`src/rtl/island_sensor_pkg.sv`:
```
// Shared constants, vector type and counter-width helpers for the island idle sensor.
// Widths are computed from the instantiating module's parameters through these functions.
package island_sensor_pkg;

   localparam int N_SENSOR      = 10;
   localparam int WIN_LEN_DEF   = 256;
   localparam int ACT_THR_DEF   = 4;
   localparam int IDLE_WINS_DEF = 3;

   typedef logic [N_SENSOR-1:0] sensor_vec_t;

   // Window counter runs 0..win_len-1
   function automatic int wcnt_width(input int win_len);
      return (win_len > 1) ? $clog2(win_len) : 1;
   endfunction

   // Saturating counter that must hold 0..max_val
   function automatic int sat_width(input int max_val);
      return $clog2(max_val + 1);
   endfunction

endpackage

```
`src/rtl/island_sensor_channel.sv`:
```
// One island channel: per-window activity count, run of idle windows, idle flag and wake.
// Wake on activity bypasses the window boundary and beats a coinciding window close.
module island_sensor_channel
   import island_sensor_pkg::*;
#(
   parameter int ACT_THR   = ACT_THR_DEF,
   parameter int IDLE_WINS = IDLE_WINS_DEF
) (
   input  logic clk,
   input  logic rst,
   input  logic en,
   input  logic win_end,
   input  logic act_i,
   output logic idle_i
);

   localparam int AW = sat_width(ACT_THR);
   localparam int IW = sat_width(IDLE_WINS);
   localparam logic [AW-1:0] ACT_SAT   = AW'(ACT_THR);
   localparam logic [AW:0]   ACT_THR_X = (AW+1)'(ACT_THR);
   localparam logic [IW-1:0] IDLE_SAT  = IW'(IDLE_WINS);

   logic [AW-1:0] act_cnt_reg, act_cnt_next;
   logic [IW-1:0] idle_cnt_reg, idle_cnt_next;
   logic          idle_reg, idle_next;
   logic          busy, wake;

   always_comb begin
      wake = act_i && idle_reg;
      // Activity in the closing cycle still counts toward the closing window
      busy = ({1'b0, act_cnt_reg} + {{AW{1'b0}}, act_i}) >= ACT_THR_X;

      act_cnt_next = act_cnt_reg;
      if (!en || win_end) begin
         act_cnt_next = '0;
      end else if (act_i && (act_cnt_reg != ACT_SAT)) begin
         act_cnt_next = act_cnt_reg + AW'(1);
      end

      idle_cnt_next = idle_cnt_reg;
      idle_next     = idle_reg;
      if (wake) begin
         idle_cnt_next = '0;
         idle_next     = 1'b0;
      end else if (win_end) begin
         if (busy) begin
            idle_cnt_next = '0;
         end else if (idle_cnt_reg != IDLE_SAT) begin
            idle_cnt_next = idle_cnt_reg + IW'(1);
         end
         idle_next = (idle_cnt_next == IDLE_SAT);
      end
   end

   always_ff @(posedge clk) begin
      if (rst) begin
         act_cnt_reg  <= '0;
         idle_cnt_reg <= '0;
         idle_reg     <= 1'b0;
      end else begin
         act_cnt_reg  <= act_cnt_next;
         idle_cnt_reg <= idle_cnt_next;
         idle_reg     <= idle_next;
      end
   end

   assign idle_i = idle_reg;

endmodule

```
`src/rtl/island_activity_sensor.sv`:
```
// Per-island idle sensors for the power-gating controller: shared sampling window,
// ten channel instances, freezable registered outputs and a change pulse.
module island_activity_sensor
   import island_sensor_pkg::*;
#(
   parameter int WIN_LEN   = WIN_LEN_DEF,
   parameter int ACT_THR   = ACT_THR_DEF,
   parameter int IDLE_WINS = IDLE_WINS_DEF
) (
   input  logic                clk,
   input  logic                rst,
   input  logic                en,
   input  logic                freeze,
   input  logic [N_SENSOR-1:0] act,
   output logic                sensor0_level0,
   output logic                sensor1_level0,
   output logic                sensor2_level0,
   output logic                sensor3_level0,
   output logic                sensor4_level0,
   output logic                sensor5_level0,
   output logic                sensor6_level0,
   output logic                sensor7_level0,
   output logic                sensor8_level0,
   output logic                sensor9_level0,
   output logic                upd
);

   localparam int WW = wcnt_width(WIN_LEN);
   localparam logic [WW-1:0] WCNT_LAST = WW'(WIN_LEN - 1);

   logic [WW-1:0] wcnt_reg, wcnt_next;
   logic          win_end;
   sensor_vec_t   idle_vec;
   sensor_vec_t   sensor_reg, sensor_next;
   logic          upd_reg, upd_next;

   always_comb begin
      win_end = en && (wcnt_reg == WCNT_LAST);
      // Disabled monitoring parks the window at 0 so re-enable starts a fresh window
      if (!en || (wcnt_reg == WCNT_LAST)) begin
         wcnt_next = '0;
      end else begin
         wcnt_next = wcnt_reg + WW'(1);
      end
      sensor_next = freeze ? sensor_reg : idle_vec;
      upd_next    = (sensor_next != sensor_reg);
   end

   generate
      for (genvar gi = 0; gi < N_SENSOR; gi++) begin : g_chan
         island_sensor_channel #(
            .ACT_THR   (ACT_THR),
            .IDLE_WINS (IDLE_WINS)
         ) u_chan (
            .clk     (clk),
            .rst     (rst),
            .en      (en),
            .win_end (win_end),
            .act_i   (act[gi]),
            .idle_i  (idle_vec[gi])
         );
      end
   endgenerate

   always_ff @(posedge clk) begin
      if (rst) begin
         wcnt_reg   <= '0;
         sensor_reg <= '0;
         upd_reg    <= 1'b0;
      end else begin
         wcnt_reg   <= wcnt_next;
         sensor_reg <= sensor_next;
         upd_reg    <= upd_next;
      end
   end

   assign sensor0_level0 = sensor_reg[0];
   assign sensor1_level0 = sensor_reg[1];
   assign sensor2_level0 = sensor_reg[2];
   assign sensor3_level0 = sensor_reg[3];
   assign sensor4_level0 = sensor_reg[4];
   assign sensor5_level0 = sensor_reg[5];
   assign sensor6_level0 = sensor_reg[6];
   assign sensor7_level0 = sensor_reg[7];
   assign sensor8_level0 = sensor_reg[8];
   assign sensor9_level0 = sensor_reg[9];
   assign upd            = upd_reg;

endmodule

```
`config.mk`:
```
export PLATFORM = asap7
export DESIGN_NAME = island_activity_sensor
export DESIGN_NICKNAME = d
export VERILOG_FILES = /design/src/rtl/island_sensor_pkg.sv /design/src/rtl/island_sensor_channel.sv /design/src/rtl/island_activity_sensor.sv
export SDC_FILE = /design/constraint.sdc
export NUM_CORES = 1
export LEC_CHECK = 0
export ABC_AREA = 1
export ABC_CLOCK_PERIOD_IN_PS = 388
export BUFFER_PORTS_ARGS = -buffer_cell BUFx4_ASAP7_75t_R
export CAP_MARGIN = 20
export CORE_MARGIN = 1.2
export CORE_UTILIZATION = 40
export CORNER = TC
export DETAILED_ROUTE_END_ITERATION = 16
export SLEW_MARGIN = 25
export SYNTH_ARGS = -nofsm -noshare
export SYNTH_HDL_FRONTEND = slang
export SYNTH_SLANG_ARGS = --single-unit
```
`constraint.sdc`:
```
# times in ps, capacitances in fF
create_clock -name clk -period 388 [get_ports clk]
set_input_delay 19.4 -clock clk [delete_from_list [all_inputs] [get_ports clk]]
set_output_delay 19.4 -clock clk [all_outputs]
set_load 1 [all_outputs]
```
# After elaboration in Yosys (flattened, before gate mapping)
# Index checks and enable logic that the tools add are counted.
word_totals:
  wordCells: 183
  out_inout_bits: 11
  ff_bits: 79
  in_bits: 14
op_classes:
  muxes: 41
  n_reduce_logical: 36
  n_addsub: 31
  order_cmp: 10
  eq_ne: 32
ops:
  columns: ["op", "count"]
  rows:
  - ["$mux W2", 40]
  - ["$add A3 B1 Y4", 10]
  - ["$ge A4 B3 Y1 const B", 10]
  - ["$add A3 B1 Y3 const B", 10]
  - ["$ne A3 B3 Y1 const B", 10]
  - ["$reduce_or A2 Y1", 12]
  - ["$logic_and A1 B1 Y1", 21]
  - ["$add A2 B1 Y2 const B", 10]
  - ["$eq A2 B2 Y1 const B", 10]
  - ["$ne A2 B2 Y1 const B", 10]
  - ["$mux W10", 1]
  - ["$ne A10 B10 Y1", 1]
  - ["$add A8 B1 Y8 const B", 1]
  - ["$eq A8 B8 Y1 const B", 1]
  - ["$logic_or A1 B1 Y1", 2]
  - ["$logic_not A1 Y1", 1]

# Logic depth before layout (Yosys ltp)
# Gate-level depths: netlist of run 1.
logic_depth:
  word_depth: 6
  depth_mapped: 7

# Hierarchy
# A second synthesis of run 1 with hierarchy kept.
unflattened:
  cells_unflattened: 496
  hier_area_um2: 63.131
by_module_without_submodules:
  columns: ["mod", "cells_each", "seq_area_each_um2", "area_per_inst_um2", "n_inst"]
  rows:
  - ["island_sensor_channel", 37, 1.750, 4.680, 10]
  - ["island_activity_sensor", 126, 5.540, 16.330, 1]

# Least setup slack after synthesis of run 1
# OpenSTA, ideal clock, no wires.
synth_timing:
  path_kind: "register to register"
  start: "register wcnt_reg[0]"
  end: "register wcnt_reg[7]"
  arrival_ps: 229.9
  period_less_slack_ps: 250.8
  path_stages_with_launch: 8
  path_slack_ps: 137.2
  setup_time_ps: 20.9
  cell_sequence: "DFFHQNx1 > NOR2x2 > NAND2x2 > NOR2x2 > NAND2x2 > NAND2x2 > BUFx6f > AOI21x1"
synth_between:
  elab_chain_cells: 3
  word_cells_on_any_way: 4
  classes_between: "add/sub (1); eq/ne (1); reduce/logical (2)"
synth_rtl:
  columns: ["item", "line_no", "text"]
  rows:
  - ["start: declaration", "island_activity_sensor.sv:31", "logic [WW-1:0] wcnt_reg, wcnt_next;"]
  - ["start signal: assignment", "island_activity_sensor.sv:71", "wcnt_reg <= wcnt_next;"]
  - ["branches (longest 3 deep; another with $add A8 B1 Y8)", null, null]
# Several ways; the timed one is not identified.
# A chain may end at the register's enable or synchronous reset.

# Worst setup path in the final report of run 1
layout_timing:
  start: "register wcnt_reg[0]"
  end: "register g_chan[3].u_chan.act_cnt_reg[2]"
layout_between:
  elab_chain_cells: 4
layout_rtl:
  columns: ["item", "line_no", "text"]
  rows:
  - ["$eq A8 B8 Y1", "island_activity_sensor.sv:38", "win_end = en && (wcnt_reg == WCNT_LAST);"]
  - ["$logic_and A1 B1 Y1", "island_activity_sensor.sv:38", null]
  - ["$logic_or A1 B1 Y1", "island_sensor_channel.sv:34", "if (!en || win_end) begin"]
  - ["$reduce_or A2 Y1 (no source line)", null, null]
  - ["end signal: assignment", "island_sensor_channel.sv:61", "act_cnt_reg <= act_cnt_next;"]
  - ["end: declaration", "island_sensor_channel.sv:23", "logic [AW-1:0] act_cnt_reg, act_cnt_next;"]
# Every way passes these cells.

==> results.ini, run 1 <==
[status]
status=completed

[pwr]
peakVddDrop_uv=1760
p_leak_nw=60.8
powerDensity_nw_per_um2=6170

[drt]
vias=4249
totalWireLength_um=1080
drt_pre_antenna_iters=4
drc=0
antenna_left=0
wl_per_cell_um=1.70
drt_iter0_markers=76
routed_via_density=6.70

[yosys]
syn_inst=522
syn_area_um2=67.5
postSynthAreaPerCell_um2=0.129
synth_area_leaders=DFFHQNx1 34%, AOI211x1 8.3%, OAI21x1 7.4%, NAND3x1 7.4%, AOI21x1 5.9%
yosysTopAreaCellShare_pct=34.1
ys_seq_area_share_pct=34.1
synth_seq_cells=79
synth_nets=536
netlist.top_cell.by_area=DFFHQNx1
yosysWarnings=1
synth_cell_type_count=23

[timing]
drv_slew=0
final_hold_viol_count=0
post-route-min-period_ps=298
tightest_slew_ps=149
max_slew_margin_pct=53.5
rsz0062_at_grt=no
period_share_pct=76.8
tns_ps=0
fmax_mhz=3360
finalClockSkew_ps=3.98
setup_viol=0
fin_ws_ps=90.2
hold_ws_ps=3.40

[global_routing]
grt_use_total_pct=5.82
grt_first_pass_wirelength_um=1860
grt_max_degree=39
grt.overflow.total=0
first_global_vias=4085

[floorplan]
die_y_um=15.4
die-area_um2=237
design.core.area_um2=164
ios=25
die_w_um=15.4
start_util_pct=41.2
rows=47

[place]
post_dp_cell_area_um2=70.8
post-dp-hpwl_um=769
gp_congestion=0.543
portBuffers=24
dp_slack_ps=90.8
place_inst=613

[cells_and_area]
layout_common_cells=80 x INVx1, 79 x DFFHQNx1, 43 x OAI21x1
layout.nets=549
diodes=0
largest_reg_flops=30
fill_cells=781
final_cell_area_um2=72.8
drive_above_1_share_pct=21.3
area_growth_pct=7.77
final_common_cell=INVx1
instances_no_fill=634

[cts]
clk_latency_ps=64
root_buffer=BUFx4
cts_max_level=3
clk_pin_slew_worst_paths_ps=25
numCtsBuffers=9
cts.sinks=79
clock_path_buffers=2
cts_tree=done

[worst_setup_path]
critPathMaxFanout=28
cp-end-kind=register
critPathKind=register to register
start_kind=register
worst_r2r_path_depth=6
critPathRequiredTime_ps=440
crit_arrival_ps=350

[job]
maxCapViolations=0

[hold_path]
holdPathStages=3
hold_class=primary input to register

-- final cells by class --
class	count	area [µm²]	share of cell area, %
Clock buffer	14	1.50	2.06
Clock inverter	2	0.146	0.200
Inverter	81	3.56	4.89
Multi-Input combinational cell	329	38.4	52.8
Sequential cell	79	23.0	31.7
Tap cell	94	2.74	3.77
Timing Repair Buffer	35	3.40	4.67
-- cells in the mapped netlist (all sizes together) --
cell,instances
OR3,10
OAI21,43
XOR2,10
INV,81
AOI211,32
NAND2,31
AND2,12
OAI22,2
BUF,33
AO21,21
NOR2,39
AOI21,34
NOR3,5
NAND3,31
OA21,28
AND4,11
DFFHQN,79
AND3,12
OA211,8
-- metrics by stage --
step	power [mW]	utilization (%)
6_report	0.449	44.4
3_3_place_gp	0.307	43.2
2_1_floorplan	0.299	-
4_1_cts	0.453	44.3
5_1_grt	0.463	44.4
3_5_place_dp	0.307	43.2
-- report_power, final --
part / leakage (nW) / internal [mW] / switching (mW)
combinational: 41.4 / 0.0208 / 0.0288
sequential: 17.4 / 0.244 / 0.00381
clock: 1.94 / 0.0689 / 0.0828
-- routing by layer --
| layer | global-route usage [%] | up-vias | wire [µm] |
|---|---|---|---|
| M5 | 2.10 | 0 | 29 |
| M2 | 13.4 | 2322 | 473 |
| M1 | - | 1771 | - |
| M4 | 1.46 | 29 | 62 |
| M6 | 0 | 0 | 0 |
| M7 | 0 | - | 0 |
| M3 | 11.3 | 127 | 514 |
-- critical path, stage by stage, from the launching register on --
cell and delay [ps]:
DFFHQNx1 72, NOR2x2 28, NAND2x2 25, NOR2x2 22, NAND2x2 43, BUFx6f 47
AND4x1 38
-- logic make-up (layout without fill, tap and decap cells) --
logic type	Yosys count	in the layout	share of synthesized area, %
AO/OA/AOI/OAI	168	168	30.4
XOR/XNOR	10	10	2.38
buffers and inverters	114	132	9.03
flip-flops	79	79	34.1
AND/OR/NAND/NOR	151	151	24.1
-- final timing paths --
check | from | to | slack, ps
worst max-delay path | wcnt_reg[0] | g_chan[3].u_chan.act_cnt_reg[2] | 90
worst min-delay path | act[1] | g_chan[1].u_chan.idle_cnt_reg[1] | 3
worst max register to register | wcnt_reg[0] | g_chan[3].u_chan.act_cnt_reg[2] | 90
worst min register to register | wcnt_reg[7] | wcnt_reg[7] | 61
-- timing repair --
item | CTS | global route
setup buffers | 0 | 0
setup endpoints to repair | 0 | 0
hold buffers | 2 | 3
gates resized for setup | 0 | 0
endpoints found under the hold margin | 3 | 4
Power figures use the tool's default switching activity.
==> inputs of run 2 (changes only) <==
- ABC_CLOCK_PERIOD_IN_PS: 388 -> 250
- clock period: 388 -> 250 ps (I/O delays scaled with it)
==> run 2 against run 1 <==
Effect of this change:
- power grew 67%
- final cell count is 2.8% higher
- wire length is 1.5% higher
- clock power rose by 89%
- register-to-register slack got worse by 82 ps
- count of clock-buffer cells in the layout down 1
- critical path depth is the same
==> results.ini, run 2 (synthesis results as in run 1) <==
[worst_setup_path]
critPathMaxFanout=21
crit_slowest_cell=DFFHQNx1
critPathKind=register to register
crit_arrival_ps=294
critPathRequiredTime_ps=302
cp-startpoint=wcnt_reg[1]
path_buf_inv=1
crit_path_max_incr_delay_ps=68
cp_top_family=simple AND/OR/NAND/NOR gates
cp-end-kind=register
start_kind=register
rr_startpoint=wcnt_reg[1]
crit_chain=NOR2x2, NAND2x2, NOR2x2, NAND2x2, BUFx10, AND4x1

[cts]
clk_pin_slew_worst_paths_ps=25
clock_path_buffers=2
cts_max_level=3
numCtsBuffers=9
clk_latency_ps=65
root_buffer=BUFx4
cts.sinks=79
cts_tree=done

[drt]
wl_per_cell_um=1.68
wl_m4_um=48
drt_pre_antenna_iters=3
drc=0
totalWireLength_um=1100
routed_via_density=6.56
vias=4279
drt_iter0_markers=109
wl_m2_um=465
antenna_left=0
wl_m3_um=555

[pwr]
peakVddDrop_uv=4840
p_leak_nw=65.0
powerDensity_nw_per_um2=10000

[cells_and_area]
layout.nets=567
final_common_cell=INVx1
largest_reg_flops=30
area_growth_pct=11.0
final_util_pct=45.7
instances_no_fill=652
drive_above_1_share_pct=23.8
fill_cells=813
layout_common_cells=80 x INVx1, 79 x DFFHQNx1, 43 x OAI21x1
diodes=0

[timing]
max_slew_margin_pct=53.7
fmax_mhz=4140
setup_viol=0
finalClockSkew_ps=4.53
post-route-min-period_ps=241
drv_slew=0
tightest_slew_ps=148
final_hold_viol_count=0
period_share_pct=96.6

[floorplan]
rows=47
start_util_pct=41.2
die_y_um=15.4
ios=25
design.core.area_um2=164
die-area_um2=237
die_w_um=15.4

[place]
gp_congestion=0.538
portBuffers=24
post-dp-hpwl_um=791
place_inst=623

[global_routing]
grt_first_pass_wirelength_um=1900
grt.overflow.total=0
grt_max_degree=39
first_global_vias=4244
grt_use_total_pct=5.90

[hold_path]
holdCritStartpoint=freeze
hold_class=primary input to register

[job]
maxCapViolations=0

[status]
status=completed

## run 2: final cells by class
class	count	area, µm²	share of cell area [%]
multi-input cells	329	38.4	51.2
flip-flops and latches	79	23.0	30.7
repair buffers	53	5.10	6.81
inverters	81	3.56	4.75
well taps	94	2.74	3.66
clock buffers	13	1.88	2.51
clock inverters	3	0.219	0.292
## run 2: stage by stage
step	hold WS (ps)	total power, mW	worst slack (ps)	TNS [ps]	instance area, µm²
finish	4.73	0.751	8.62	0	74.9
global route	7.27	0.773	-0.640	-0.708	74.9
CTS	4.39	0.758	4.44	0	74.8
detailed placement	49.0	0.477	3.34	0	71.8
global placement	48.9	0.477	8.10	0	71.8
floorplan	30.4	0.464	0.933	0	67.5
## run 2: repair_timing
item	CTS	global route
setup endpoints to repair	0	21
endpoints found under the hold margin	50	0
setup buffers	0	1
hold buffers	12	0
gates resized for setup	0	1
## run 2: layer usage
layer,part of all wire (%),vias up,GRT usage [%]
M3,51,91,12.1
M2,42,2359,13.0
M6,0,0,0
M5,2.3,0,1.69
M4,4.4,22,1.75
M1,-,1807,-
M7,0,-,0
## run 2: final timing paths
check / endpoint / slack [ps] / cells after the start
max: g_chan[3].u_chan.act_cnt_reg[2] / 9 / 6
min: sensor_reg[3] / 5 / 2
max reg2reg: g_chan[3].u_chan.act_cnt_reg[2] / 9 / 6
min reg2reg: wcnt_reg[7] / 61 / 1
## run 2: where the power goes
group,total (mW),switching [mW],leakage (nW),internal (mW)
Combinational,0.0799,0.0454,44.8,0.0344
Sequential,0.384,0.00567,17.4,0.378
Clock,0.287,0.137,2.77,0.150
